$ cat config.mk
export PLATFORM = ihp-sg13g2
export DESIGN_NAME = lsu_ctrl
export DESIGN_NICKNAME = d
export VERILOG_FILES = /design/src/rtl/lsu_pkg.sv /design/src/rtl/lsu_lane_align.sv /design/src/rtl/lsu_ctrl.sv
export SDC_FILE = /design/constraint.sdc
export NUM_CORES = 1
export LEC_CHECK = 0
export BUFFER_PORTS_ARGS = -buffer_cell sg13g2_buf_4
export CAP_MARGIN = 20
export CORE_UTILIZATION = 35
export DETAILED_ROUTE_END_ITERATION = 8
export PLACE_DENSITY = 0.62
export SETUP_SLACK_MARGIN = 0.1
export SYNTH_ARGS = -nofsm -noshare
export SYNTH_HDL_FRONTEND = slang
export SYNTH_HIERARCHICAL = 1
export SYNTH_SLANG_ARGS = --single-unit
$ cat constraint.sdc
create_clock -name clk -period 2.7 [get_ports clk]
set_clock_uncertainty 0.2 [all_clocks]
set_input_delay 0.405 -clock clk [delete_from_list [all_inputs] [get_ports clk]]
set_output_delay 0.405 -clock clk [all_outputs]
set_load 0.02 [all_outputs]
$ cat src/rtl/lsu_pkg.sv
`default_nettype none
// ============================================================================
//  Module      : lsu_pkg
//  Description : Shared constants, state encoding and size helpers for the
//                load/store unit controller.
//  Revision    : 1.0 - initial release
// ============================================================================
package lsu_pkg;

    // RISC-V funct3 size codes for loads and stores
    localparam logic [2:0] FN3_B  = 3'b000;
    localparam logic [2:0] FN3_H  = 3'b001;
    localparam logic [2:0] FN3_W  = 3'b010;
    localparam logic [2:0] FN3_BU = 3'b100;
    localparam logic [2:0] FN3_HU = 3'b101;

    // Byte lanes per bus word
    localparam int NUM_LANES = 4;

    typedef enum logic [2:0] {
        ST_IDLE   = 3'd0,
        ST_ISSUE0 = 3'd1,
        ST_WAIT0  = 3'd2,
        ST_ISSUE1 = 3'd3,
        ST_WAIT1  = 3'd4,
        ST_RESP   = 3'd5
    } lsu_state_t;

    // Access size in bytes; only meaningful for legal fn3 codes
    function automatic logic [2:0] fn3_bytes(input logic [2:0] fn3);
        logic [2:0] n;
        case (fn3)
            FN3_B, FN3_BU: n = 3'd1;
            FN3_H, FN3_HU: n = 3'd2;
            default:       n = 3'd4;
        endcase
        return n;
    endfunction

    // Right-aligned byte mask (1<<n)-1 for the access size
    function automatic logic [NUM_LANES-1:0] fn3_mask(input logic [2:0] fn3);
        logic [NUM_LANES-1:0] m;
        case (fn3)
            FN3_B, FN3_BU: m = 4'b0001;
            FN3_H, FN3_HU: m = 4'b0011;
            default:       m = 4'b1111;
        endcase
        return m;
    endfunction

    // Exactly one of load/store, with a size code valid for that direction
    function automatic logic fn3_legal(input logic is_load, input logic is_store,
                                       input logic [2:0] fn3);
        logic ok;
        ok = 1'b0;
        if (is_load && !is_store) begin
            ok = fn3 inside {FN3_B, FN3_H, FN3_W, FN3_BU, FN3_HU};
        end else if (is_store && !is_load) begin
            ok = fn3 inside {FN3_B, FN3_H, FN3_W};
        end
        return ok;
    endfunction

endpackage
`default_nettype wire

$ cat src/rtl/lsu_lane_align.sv
`default_nettype none
// ============================================================================
//  Module      : lsu_lane_align
//  Description : Combinational byte-enable, store-lane and load-lane steering
//                for one bus beat of a possibly word-crossing access.
//  Revision    : 1.0 - initial release
// ============================================================================
module lsu_lane_align
    import lsu_pkg::*;
#(
    parameter int XLEN = 32
) (
    input  logic [2:0]           i_fn3,
    input  logic [1:0]           i_off,
    input  logic                 i_beat,
    input  logic [XLEN-1:0]      i_wdata,
    input  logic [XLEN-1:0]      i_rdata,
    output logic [NUM_LANES-1:0] o_be,
    output logic [XLEN-1:0]      o_wdata,
    output logic [XLEN-1:0]      o_rlane
);

    logic [4:0]             w_shamt;
    logic [2*NUM_LANES-1:0] w_be_wide;
    logic [2*XLEN-1:0]      w_wdata_wide;
    logic [2*XLEN-1:0]      w_rdata_wide;

    // Shift across a double-width window: the low half is beat 0, the high
    // half is what spills into beat 1. For the read side the window is
    // mirrored so the high half is beat 0's contribution.
    assign w_shamt      = {i_off, 3'b000};
    assign w_be_wide    = {{NUM_LANES{1'b0}}, fn3_mask(i_fn3)} << i_off;
    assign w_wdata_wide = {{XLEN{1'b0}}, i_wdata} << w_shamt;
    assign w_rdata_wide = {i_rdata, {XLEN{1'b0}}} >> w_shamt;

    assign o_be    = i_beat ? w_be_wide[2*NUM_LANES-1:NUM_LANES] : w_be_wide[NUM_LANES-1:0];
    assign o_wdata = i_beat ? w_wdata_wide[2*XLEN-1:XLEN]        : w_wdata_wide[XLEN-1:0];
    assign o_rlane = i_beat ? w_rdata_wide[XLEN-1:0]             : w_rdata_wide[2*XLEN-1:XLEN];

endmodule
`default_nettype wire

$ cat src/rtl/lsu_ctrl.sv
`default_nettype none
// ============================================================================
//  Module      : lsu_ctrl
//  Description : Load/store sequencer between the execute stage and a
//                word-organised data bus; splits word-crossing accesses into
//                two beats and sign/zero-extends load data.
//  Revision    : 1.0 - initial release
// ============================================================================
module lsu_ctrl
    import lsu_pkg::*;
#(
    parameter int XLEN   = 32,
    parameter int ADDR_W = 32
) (
    input  logic              clk,
    input  logic              rst_n,
    input  logic              req_valid,
    output logic              req_ready,
    input  logic              req_load,
    input  logic              req_store,
    input  logic [2:0]        req_fn3,
    input  logic [ADDR_W-1:0] req_addr,
    input  logic [XLEN-1:0]   req_wdata,
    output logic              resp_valid,
    output logic [XLEN-1:0]   resp_data,
    output logic              resp_err,
    output logic              mem_req,
    input  logic              mem_gnt,
    output logic              mem_we,
    output logic [3:0]        mem_be,
    output logic [ADDR_W-1:0] mem_addr,
    output logic [XLEN-1:0]   mem_wdata,
    input  logic              mem_rvalid,
    input  logic [XLEN-1:0]   mem_rdata
);

    generate
        if (XLEN != 32) begin : g_xlen_check
            $error("lsu_ctrl: only XLEN = 32 is supported");
        end
    endgenerate

    lsu_state_t        r_state;
    lsu_state_t        w_next_state;

    logic [ADDR_W-1:0] r_addr;
    logic [2:0]        r_fn3;
    logic [XLEN-1:0]   r_wdata;
    logic              r_load;
    logic              r_store;
    logic              r_err;
    logic [XLEN-1:0]   r_assy;

    logic              w_req_legal;
    logic              w_split;
    logic              w_beat;
    logic [1:0]        w_off;
    logic [ADDR_W-1:0] w_base;
    logic [ADDR_W-1:0] w_beat_addr;
    logic [3:0]        w_be;
    logic [XLEN-1:0]   w_wdata;
    logic [XLEN-1:0]   w_rlane;
    logic [XLEN-1:0]   w_ext;

    assign w_req_legal = fn3_legal(req_load, req_store, req_fn3);
    assign w_off       = r_addr[1:0];
    assign w_split     = ({2'b00, w_off} + {1'b0, fn3_bytes(r_fn3)}) > 4'd4;
    assign w_base      = {r_addr[ADDR_W-1:2], 2'b00};
    assign w_beat_addr = w_beat ? (w_base + ADDR_W'(NUM_LANES)) : w_base;

    lsu_lane_align #(
        .XLEN (XLEN)
    ) u_lane_align (
        .i_fn3   (r_fn3),
        .i_off   (w_off),
        .i_beat  (w_beat),
        .i_wdata (r_wdata),
        .i_rdata (mem_rdata),
        .o_be    (w_be),
        .o_wdata (w_wdata),
        .o_rlane (w_rlane)
    );

    // State register
    always_ff @(posedge clk or negedge rst_n) begin
        if (!rst_n) begin
            r_state <= ST_IDLE;
        end else begin
            r_state <= w_next_state;
        end
    end

    // Next-state decode and handshake outputs
    always_comb begin
        w_next_state = r_state;
        req_ready    = 1'b0;
        mem_req      = 1'b0;
        resp_valid   = 1'b0;
        w_beat       = 1'b0;
        case (r_state)
            ST_IDLE: begin
                req_ready = 1'b1;
                if (req_valid) begin
                    w_next_state = w_req_legal ? ST_ISSUE0 : ST_RESP;
                end
            end
            ST_ISSUE0: begin
                mem_req = 1'b1;
                if (mem_gnt) begin
                    if (r_store) begin
                        w_next_state = w_split ? ST_ISSUE1 : ST_RESP;
                    end else begin
                        w_next_state = ST_WAIT0;
                    end
                end
            end
            ST_WAIT0: begin
                if (mem_rvalid) begin
                    w_next_state = w_split ? ST_ISSUE1 : ST_RESP;
                end
            end
            ST_ISSUE1: begin
                mem_req = 1'b1;
                w_beat  = 1'b1;
                if (mem_gnt) begin
                    w_next_state = r_store ? ST_RESP : ST_WAIT1;
                end
            end
            ST_WAIT1: begin
                w_beat = 1'b1;
                if (mem_rvalid) begin
                    w_next_state = ST_RESP;
                end
            end
            ST_RESP: begin
                resp_valid   = 1'b1;
                w_next_state = ST_IDLE;
            end
            default: begin
                w_next_state = ST_IDLE;
            end
        endcase
    end

    // Capture the request in IDLE and assemble read lanes in the WAIT states
    always_ff @(posedge clk or negedge rst_n) begin
        if (!rst_n) begin
            r_addr  <= '0;
            r_fn3   <= '0;
            r_wdata <= '0;
            r_load  <= 1'b0;
            r_store <= 1'b0;
            r_err   <= 1'b0;
            r_assy  <= '0;
        end else begin
            case (r_state)
                ST_IDLE: begin
                    if (req_valid) begin
                        r_addr  <= req_addr;
                        r_fn3   <= req_fn3;
                        r_wdata <= req_wdata;
                        r_load  <= req_load;
                        r_store <= req_store;
                        r_err   <= !w_req_legal;
                        r_assy  <= '0;
                    end
                end
                ST_WAIT0: begin
                    if (mem_rvalid) begin
                        r_assy <= w_rlane;
                    end
                end
                ST_WAIT1: begin
                    if (mem_rvalid) begin
                        r_assy <= r_assy | w_rlane;
                    end
                end
                default: begin
                end
            endcase
        end
    end

    // Load-data extension by size code
    always_comb begin
        case (r_fn3)
            FN3_B:   w_ext = {{(XLEN-8){r_assy[7]}}, r_assy[7:0]};
            FN3_H:   w_ext = {{(XLEN-16){r_assy[15]}}, r_assy[15:0]};
            FN3_BU:  w_ext = {{(XLEN-8){1'b0}}, r_assy[7:0]};
            FN3_HU:  w_ext = {{(XLEN-16){1'b0}}, r_assy[15:0]};
            default: w_ext = r_assy;
        endcase
    end

    // Bus fields are driven only while a beat is being offered so the bus
    // sees zeros otherwise, including straight out of reset.
    assign mem_we    = mem_req & r_store;
    assign mem_be    = mem_req ? w_be : 4'b0000;
    assign mem_addr  = mem_req ? w_beat_addr : '0;
    assign mem_wdata = mem_we ? w_wdata : '0;

    assign resp_err  = resp_valid & r_err;
    assign resp_data = (resp_valid && !r_err && r_load) ? w_ext : '0;

endmodule
`default_nettype wire

==> results of run 1 <==
## how the worst max path moves through the flow
| stage | to | depth (start not counted) | slack (ns) |
|---|---|---|---|
| floorplan | mem_wdata[22] | 12 | 0.80 |
| CTS | mem_addr[31] | 10 | 0.13 |
| global route | mem_addr[31] | 7 | 0.11 |
| detailed placement | mem_addr[13] | 10 | 0.40 |
| global placement | mem_addr[13] | 10 | 0.47 |
| finish | mem_wdata[12] | 12 | 0.26 |
## logic make-up (layout without fill, tap and decap cells)
| group | after synthesis | count (layout) |
|---|---|---|
| multiplexers | 102 | 102 |
| AND/OR/NAND/NOR | 261 | 261 |
| buffers and inverters | 121 | 387 |
| other | 1 | 2 |
| flip-flops | 105 | 105 |
| AO/OA/AOI/OAI | 216 | 216 |
| XOR/XNOR | 15 | 15 |
## critical path, cell delays in order, from the launching register on
cell,delay (ns)
dfrbpq_1,0.20
inv_1,0.07
nand2_2,0.07
inv_8,0.04
mux2_2,0.17
buf_1,0.13
nor2_2,0.14
buf_2,0.15
buf_1,0.15
nand2_1,0.08
o21ai_1,0.08
and2_1,0.13
buf_4,0.10
## metal layers
metal,global-route usage,vias to the layer above,share of wire,wire length [um]
Metal1,-,3449,-,-
Metal2,0.211,3035,0.53,17300
Metal3,0.133,147,0.43,14100
Metal4,0.00120,2,0.032,1060
Metal5,0,-,0.00043,14
## cell type report
| type | instances | area (um2) |
|---|---|---|
| clock inverter | 7 | 38.1 |
| fill | 2165 | 19500 |
| sequential | 105 | 5140 |
| tie | 2 | 14.5 |
| multi-input combinational | 594 | 6500 |
| inverter | 44 | 254 |
| timing repair buffer | 319 | 3850 |
| clock buffer | 17 | 749 |
## per-stage QoR
| step | worst slack, ns | instance area, um2 | util | instances | hold WS [ns] |
|---|---|---|---|---|---|
| final | 0.265 | 16500 | 0.459 | 1088 | 0.0883 |
| after global routing | 0.113 | 16500 | 0.459 | 1088 | 0.0345 |
| after floorplan | 0.804 | 12800 | - | 822 | 0.0925 |
| after detailed placement | 0.405 | 15700 | 0.436 | 1057 | 0.106 |
| after CTS | 0.129 | 16500 | 0.458 | 1084 | 0.0677 |
| after global placement | 0.469 | 15700 | 0.436 | 1057 | 0.105 |
## layout by cell type, fill, tap and decap left out, drive strengths merged, types with 11 or more instances in the layout
master and instances:
or3 15, nand3 14, a21oi 64, nand4 14, dfrbpq 105, nor2 26, xor2 11, nor2b 18
nand2 83, mux2 102, nand2b 21, and2 50, a22oi 48, o21ai 102, buf 336, inv 51
## where the power goes
part / switching, mW / internal (mW) / total [mW]
Sequential: 0.468 / 3.17 / 3.64
Clock: 0.469 / 0.895 / 1.37
Combinational: 1.99 / 1.73 / 3.72
Total: 2.93 / 5.79 / 8.72
## flip-flops by register name, indices dropped and copies added (netlist names)
register,flops
r_addr,32
r_assy,32
r_err,1
r_fn3,3
r_load,1
r_state,3
r_store,1
r_wdata,32
## synthesized netlist by cell type
library cell	number	share of area
dfrbpq_1	105	0.40
o21ai_1	102	0.073
mux2_1	100	0.14
nand2_1	81	0.046
a21oi_1	60	0.043
and2_1	50	0.036
a22oi_1	48	0.041
buf_1	45	0.026
inv_1	42	0.018
nor2_1	24	0.014
nand2b_1	21	0.015
nor2b_1	18	0.013
buf_8	14	0.026
nand3_1	14	0.010
nand4_1	14	0.012
or3_1	14	0.014
buf_2	12	0.0085
xor2_1	11	0.013
buf_4	6	0.0068
a21oi_2	4	0.0046
nand3b_1	4	0.0040
xnor2_1	4	0.0046
and4_1	3	0.0034
nor3_1	3	0.0021
a21o_1	2	0.0020
and3_1	2	0.0020
mux2_2	2	0.0031
nand2_2	2	0.0017
nor2_2	2	0.0017
nor4_2	2	0.0034
or2_1	2	0.0014
and4_2	1	0.0013
inv_2	1	0.00057
inv_8	1	0.0014
nor3_2	1	0.0013
nor4_1	1	0.00085
or3_2	1	0.0011
or4_1	1	0.0011
tielo	1	0.00057
## timing repair
action                     CTS  global route
setup buffers                3             4
setup endpoints to repair    6            42
pin swaps                    1             2
resized for setup            0             2
==> results.yml, run 1 <==
place:
  hpwl_um: 26800
  gpl.final_weighted_congestion: 0.514
  port_buffers: 208
final_layout:
  antenna_cells: 0
  final_layout_size_suffix_gt1_frac: 0.229
  fin_nets: 1189
  synthToLayoutAreaGrowth_pct: 29.7
synthesis:
  synth_comb_area_leader: "simple AND/OR/NAND/NOR gates"
  ys_seq_area_frac: 0.403
  yosys_warnings: 4
  synth-compound-area-share: 0.163
  syn_inst: 821
  yosys.area_share.xor_xnor: 0.0171
  post_synth_num_cell_types: 39
  multiplexer_fraction_of_the_synthesized_cell_area: 0.145
  netlist_area_mm2: 0.0128
  avgSynthCellArea_um2: 15.5
  postSynthRegisterBits: 105
  yosys.area_share.simple: 0.184
setup_path:
  cp.arrival_ns: 1.83
  worst_ep_required_time_ns: 2.10
  crit_fanout: 8
  r2r_setup_slack_ns: 0.81
  timing.setup.critical_path_class: "reg2out"
  worst_r2r_path_depth: 9
  crit_start: "r_state[2]"
  kind_of_start_point_of_the_critical_path: "flop"
  r2r-start: "r_state[1]"
  worstReg2RegEnd: "r_assy[10]"
  endpoint_class_of_the_critical_path: "output pin"
sta:
  max_fanout_violation_count: 1
  timing.final.crit_share: 0.902
  setup_repair_after_global_routing_missed_its_margin: "no"
  report.final.slew_viol_count: 0
  worst_margin_slew_ns: 0.465
  achievable_frequency_ghz: 0.411
  min_period_ns: 2.44
  report.final.hold_viol_count: 0
  setup_tns_ns: 0
  setup_violation_total_in_the_final_timing_report: 0
  max_slew_margin: 0.815
detailed_routing:
  drt-total-wl_um: 32500
  ant_nets: 0
  num_vias: 6633
  first_iter_violations: 363
  detail_route.first_pass.iterations: 5
  drcViolationCount: 0
  routed_wire_length_per_instance_um: 29.9
  avgViaCountPerCell: 6.10
floorplan:
  pin_count: 211
  n_tap_cell: 0
  dieArea_mm2: 0.0510
  starting_density: 0.354
  core_ar_mm2: 0.0360
  die_height_um: 226
  floorplan.rows: 50
  chip_width_um: 226
cts:
  cts.sink_count: 105
  total_of_hold_buffers_inserted_after_clock_tree_synthesis: 0
  insertion_delay_ns: 0.30
  cts_max_path_buffers: 2
  cts_tree: "built"
  cts.root.buffer_cell: "buf_8"
  ctsHtreeMaxLevel: 4
  clkSlewWorstSetupHoldPaths_ns: 0.03
  cts-buffers-inserted: 17
pwr:
  power.static_leakage_nw: 1340
  fin_total_pwr_mw: 8.72
  cellPowerDensity_mw_per_mm2: 527
  max-vdd-ir-drop_mv: 8.58
global_routing:
  grt_first_pass_wirelength_um: 49200
  grt_antenna_before_repair: 0
  grt_util_all_layers: 0.0843
  global_route.overflow_total: 0
  via_count_of_the_first_global_routing_pass: 6905
  grt_start_max_net_pins: 17
outcome:
  result_of_the_run: "complete, but fails checks"
  failed_checks: "max-fanout violations"
hold_path:
  hold-path-cell-count: 2
  worstHoldPathType: "in2reg"
  hold_path_end: "r_wdata[17]"
  hold_path.startpoint: "req_wdata[17]"
run:
  timing.max_cap.violations: 0
Note: power is estimated with default switching activity, not from simulation.
==> run 2, diff against run 1 <==
- ABC_AREA: not set -> 1
- PLACE_DENSITY: 0.62 -> 0.59
==> results.yml, run 2 <==
global_routing:
  global_route.overflow_total: 0
  via_count_of_the_first_global_routing_pass: 7803
  grt_antenna_before_repair: 0
  grt_util_all_layers: 0.0915
  grt_start_max_net_pins: 17
  grt_first_pass_wirelength_um: 54700
detailed_routing:
  drt-total-wl_um: 37800
  avgViaCountPerCell: 5.57
  detail_route.first_pass.iterations: 5
  drcViolationCount: 0
  first_iter_violations: 450
  routed_wire_length_per_instance_um: 26.2
  num_vias: 8042
  ant_nets: 0
synthesis:
  post_synth_num_cell_types: 28
  commonest_cells_in_the_synthesized_netlist: "335 x nand2_1, 112 x inv_1, 105 x dfrbpq_1"
  postSynth.topFlopCell: "dfrbpq_1"
  netlist.top_cell.by_area: "dfrbpq_1"
  ys_seq_area_frac: 0.392
  yosys_warnings: 4
  synth_most_common_cell: "nand2_1"
  netlist_area_mm2: 0.0131
  syn_inst: 1061
  netlist_top_cells_area: "dfrbpq_1 39%, nand2_1 19%, mux2_1 7.0%"
  avgSynthCellArea_um2: 12.4
  postSynthRegisterBits: 105
  yosysTopAreaCellShare: 0.392
sta:
  worst_setup_slack_final_ns: -0.318
  max_fanout_violation_count: 1
  min_period_ns: 3.02
  achievable_frequency_ghz: 0.331
  timing.final.crit_share: 1.12
  worst_margin_slew_ns: 0.359
  setup_violation_total_in_the_final_timing_report: 119
  hold_slack_ns: 0.0592
  report.final.hold_viol_count: 0
  setup_repair_after_global_routing_missed_its_margin: "yes"
  max_slew_margin: 0.857
  report.final.slew_viol_count: 0
final_layout:
  multiInputGateArea_mm2: 0.00720
  largest_registers: "r_addr x32, r_assy x32, r_wdata x32"
  fin_nets: 1545
  mostFrequentLayoutCell: "nand2_1"
  final_cell_mix: "289 x nand2_1, 207 x buf_4, 158 x buf_1"
  final_core_utilization: 0.533
  final_layout_size_suffix_gt1_frac: 0.269
  synthToLayoutAreaGrowth_pct: 48.3
  area.sequential_mm2: 0.00515
  antenna_cells: 0
  layout.filler_cells: 2171
floorplan:
  chip_width_um: 229
  n_tap_cell: 0
  core_ar_mm2: 0.0366
  pin_count: 211
  dieArea_mm2: 0.0523
  starting_density: 0.359
  die_height_um: 229
  floorplan.rows: 50
setup_path:
  cpMostUsedCell: "buf_1"
  kind_of_start_point_of_the_critical_path: "flop"
  crit_fanout: 8
  worst_r2r_path_depth: 32
  critical_path_buf_inv_count: 28
  worst_ep_required_time_ns: 2.68
  r2r_setup_slack_ns: -0.32
  timing.setup.critical_path_class: "reg2reg"
  biggest_cell_delay_along_the_critical_path_ns: 0.20
  r2r-start: "r_state[1]"
  cp.arrival_ns: 3.00
  cp_slowest_cell: "dfrbpq_2"
  cpLargestDelayFamily: "buffers and inverters"
  endpoint_class_of_the_critical_path: "flop"
  worstReg2RegEnd: "r_wdata[1]"
cts:
  cts-buffers-inserted: 17
  clkSlewWorstSetupHoldPaths_ns: 0.03
  cts_tree: "built"
  ctsHtreeMaxLevel: 4
  cts.sink_count: 105
  total_of_hold_buffers_inserted_after_clock_tree_synthesis: 0
  cts.root.buffer_cell: "buf_8"
  cts_max_path_buffers: 2
  insertion_delay_ns: 0.30
run:
  timing.max_cap.violations: 0
hold_path:
  hold-path-cell-count: 3
  worstHoldPathType: "in2reg"
  hold_path_end: "r_addr[29]"
  hold_path.startpoint: "req_addr[29]"
outcome:
  result_of_the_run: "complete, but fails checks"
  failed_checks: "max-fanout violations, negative setup slack"
place:
  port_buffers: 208
  gpl.final_weighted_congestion: 0.525
  hpwl_um: 29200
pwr:
  cellPowerDensity_mw_per_mm2: 511
  max-vdd-ir-drop_mv: 15.2
  power.static_leakage_nw: 1210
run 2: report_power, final:
group	internal [mW]	switching (mW)
sequential	3.15	0.389
clock	0.896	0.481
combinational	2.43	2.61
total	6.48	3.48
run 2: worst min-delay path, stage by stage:
cell     delay [ns]
buf_4          0.06
nand2_2        0.03
o21ai_1        0.03
run 2: cells by family after synthesis:
group | synth area share
other | 0.000553
buffers and inverters | 0.0872
multiplexers | 0.0705
AND/OR/NAND/NOR | 0.348
flip-flops | 0.392
AO/OA/AOI/OAI | 0.102
run 2: how the worst max path moves through the flow:
| stage | startpoint | cells past startpoint | slack [ns] | end |
|---|---|---|---|---|
| 2_1_floorplan | r_state[2] | 15 | 0.10 | mem_addr[31] |
| 3_3_place_gp | r_state[2] | 15 | 0.03 | mem_addr[31] |
| 3_5_place_dp | r_state[2] | 14 | -0.06 | mem_addr[30] |
| 4_1_cts | r_state[0] | 16 | -0.21 | mem_addr[31] |
| 5_1_grt | r_state[1] | 32 | -0.49 | r_wdata[30] |
| 6_report | r_state[1] | 32 | -0.32 | r_wdata[1] |
run 2: per-layer routing:
layer,wire length (um),GRT usage,up-vias
Metal1,-,-,4197
Metal2,21100,0.238,3602
Metal3,15300,0.137,243
Metal4,1420,0.00142,0
Metal5,0,0,-
run 2: metrics by stage:
stage | worst slack (ns) | TNS [ns] | power (mW) | cells | area, um2
after CTS | -0.214 | -2.35 | 9.21 | 1384 | 17800
after detailed placement | -0.0595 | -0.304 | 7.63 | 1323 | 16500
after global placement | 0.0303 | 0 | 7.60 | 1323 | 16500
after floorplan | 0.102 | 0 | 6.14 | 1062 | 13100
after global routing | -0.488 | -42.90 | 10.6 | 1444 | 19500
final | -0.318 | -21.90 | 9.96 | 1444 | 19500
run 2: cell type report:
type,count,share of cell area
multi-input combinational,776,0.369
inverter,114,0.0338
clock inverter,7,0.00196
tie,2,0.000745
timing repair buffer,423,0.291
clock buffer,17,0.0385
sequential,105,0.264
run 2: what timing repair did:
action                     4_1_cts  5_1_grt
gates resized for setup         50      166
setup endpoints to repair       15      137
setup buffers                   37       60
pin swaps                       10       22
==> run 3, diff against run 2 <==
- CORE_UTILIZATION: 35 -> 59
- PLACE_DENSITY: 0.59 -> 0.91
==> results.yml, run 3 (same netlist as run 2, synthesis figures left out) <==
setup_path:
  timing.setup.critical_path_class: "reg2reg"
  kind_of_start_point_of_the_critical_path: "flop"
  endpoint_class_of_the_critical_path: "flop"
  worst_ep_required_time_ns: 2.67
  biggest_cell_delay_along_the_critical_path_ns: 0.23
  r2r_setup_slack_ns: -0.71
  cpLargestDelayFamily: "buffers and inverters"
  cpMostUsedCell: "buf_1"
  cp_slowest_cell: "dfrbpq_2"
  critical_path_buf_inv_count: 28
  crit_fanout: 6
  r2r-start: "r_state[1]"
  worst_r2r_path_depth: 35
  worstReg2RegEnd: "r_assy[24]"
  cp.arrival_ns: 3.37
global_routing:
  grt_first_pass_wirelength_um: 55600
  grt_util_all_layers: 0.143
  via_count_of_the_first_global_routing_pass: 7989
  global_route.overflow_total: 0
  grt_antenna_before_repair: 0
  grt_start_max_net_pins: 17
place:
  port_buffers: 208
  placement_stage_worst_setup_slack_ns: -0.178
  place_area_mm2: 0.0165
  gpl.final_weighted_congestion: 0.528
  post-place-cells: 1322
  hpwl_um: 27300
run:
  timing.max_cap.violations: 0
floorplan:
  n_tap_cell: 0
  floorplan.rows: 39
  chip_width_um: 184
  core_ar_mm2: 0.0219
  pin_count: 211
  dieArea_mm2: 0.0339
  starting_density: 0.599
  die_height_um: 184
cts:
  cts.root.buffer_cell: "buf_8"
  ctsHtreeMaxLevel: 4
  cts_tree: "built"
  cts.sink_count: 105
  total_of_hold_buffers_inserted_after_clock_tree_synthesis: 0
  insertion_delay_ns: 0.30
  cts_max_path_buffers: 2
  clkSlewWorstSetupHoldPaths_ns: 0.03
  cts-buffers-inserted: 17
final_layout:
  largest_registers: "r_addr x32, r_assy x32, r_wdata x32"
  final_layout_size_suffix_gt1_frac: 0.342
  synthToLayoutAreaGrowth_pct: 59.2
  layout.filler_cells: 318
  antenna_cells: 0
  cell_area_after_layout_mm2: 0.0209
  area.sequential_mm2: 0.00515
  finish.cell_count_without_fillers: 1490
  final_cell_mix: "251 x nand2_1, 176 x buf_4, 165 x buf_1"
  fin_nets: 1591
  mostFrequentLayoutCell: "nand2_1"
  multiInputGateArea_mm2: 0.00749
hold_path:
  hold-path-cell-count: 3
  hold_path.startpoint: "req_addr[26]"
  hold_path_end: "r_addr[26]"
  worstHoldPathType: "in2reg"
detailed_routing:
  drt-total-wl_um: 58200
  avgViaCountPerCell: 7.32
  detail_route.first_pass.iterations: 7
  routed_wire_length_per_instance_um: 39.0
  ant_nets: 0
  drcViolationCount: 0
  first_iter_violations: 1949
  num_vias: 10900
pwr:
  power.static_leakage_nw: 373
  cellPowerDensity_mw_per_mm2: 559
  max-vdd-ir-drop_mv: 19.3
  fin_total_pwr_mw: 11.7
sta:
  report.final.hold_viol_count: 0
  worst_setup_slack_final_ns: -0.708
  setup_violation_total_in_the_final_timing_report: 169
  max_slew_margin: 0.839
  timing.final.crit_share: 1.26
  report.final.slew_viol_count: 0
  max_fanout_violation_count: 1
  worst_margin_slew_ns: 0.405
  min_period_ns: 3.41
  setup_repair_after_global_routing_missed_its_margin: "yes"
  achievable_frequency_ghz: 0.293
outcome:
  failed_checks: "max-fanout violations, negative setup slack"
  result_of_the_run: "complete, but fails checks"
-- run 3: changes by cell type in the layout (fill, tap and decap cells not counted), sizes merged --
cell,before,now
buf,440,486
-- run 3: what timing repair did --
| action | 4_1_cts | 5_1_grt |
|---|---|---|
| hold endpoints to repair | 0 | 0 |
| setup endpoints to repair | 17 | 160 |
| pin swaps | 13 | 44 |
| setup buffers | 49 | 95 |
| cloned | 0 | 0 |
| resized for setup | 52 | 344 |
-- run 3: how the worst max path moves through the flow --
stage,cells past startpoint,slack [ns],to,startpoint
after floorplan,15,0.10,mem_addr[31],r_state[2]
after global placement,15,0.02,mem_addr[31],r_state[2]
after detailed placement,15,-0.18,mem_addr[25],r_state[0]
after CTS,18,-0.26,mem_addr[28],r_state[0]
after global routing,35,-0.78,r_assy[24],r_state[1]
final,35,-0.71,r_assy[24],r_state[1]
-- run 3: worst min-delay path, stage by stage --
cell,delay (ns)
buf_4,0.06
nand2_2,0.03
o21ai_1,0.04
-- run 3: per-layer routing --
metal	routed length (um)	part of all wire	GRT usage
Metal2	24300	0.42	0.393
Metal3	19800	0.34	0.189
Metal4	13300	0.23	0.0140
Metal5	734	0.013	0
-- run 3: power by group --
| part | total (mW) | switching (mW) | internal [mW] |
|---|---|---|---|
| clock network | 1.46 | 0.561 | 0.897 |
| registers | 3.69 | 0.540 | 3.15 |
| logic | 6.53 | 3.54 | 2.99 |
-- run 3: area by class of cell --
type | count | area share
timing repair buffer | 469 | 0.325
tie | 2 | 0.000694
clock buffer | 17 | 0.0358
clock inverter | 7 | 0.00182
multi-input combinational | 776 | 0.358
sequential | 105 | 0.246
inverter | 114 | 0.0319
-- run 3: per-stage QoR --
| stage | TNS, ns | hold slack [ns] | util |
|---|---|---|---|
| CTS | -3.26 | 0.0492 | 0.818 |
| global placement | 0 | 0.0755 | 0.754 |
| detailed placement | -1.61 | 0.0822 | 0.754 |
| global route | -91.36 | 0.0381 | 0.953 |
| floorplan | 0 | 0.0658 | - |
| finish | -76.53 | 0.0652 | 0.953 |
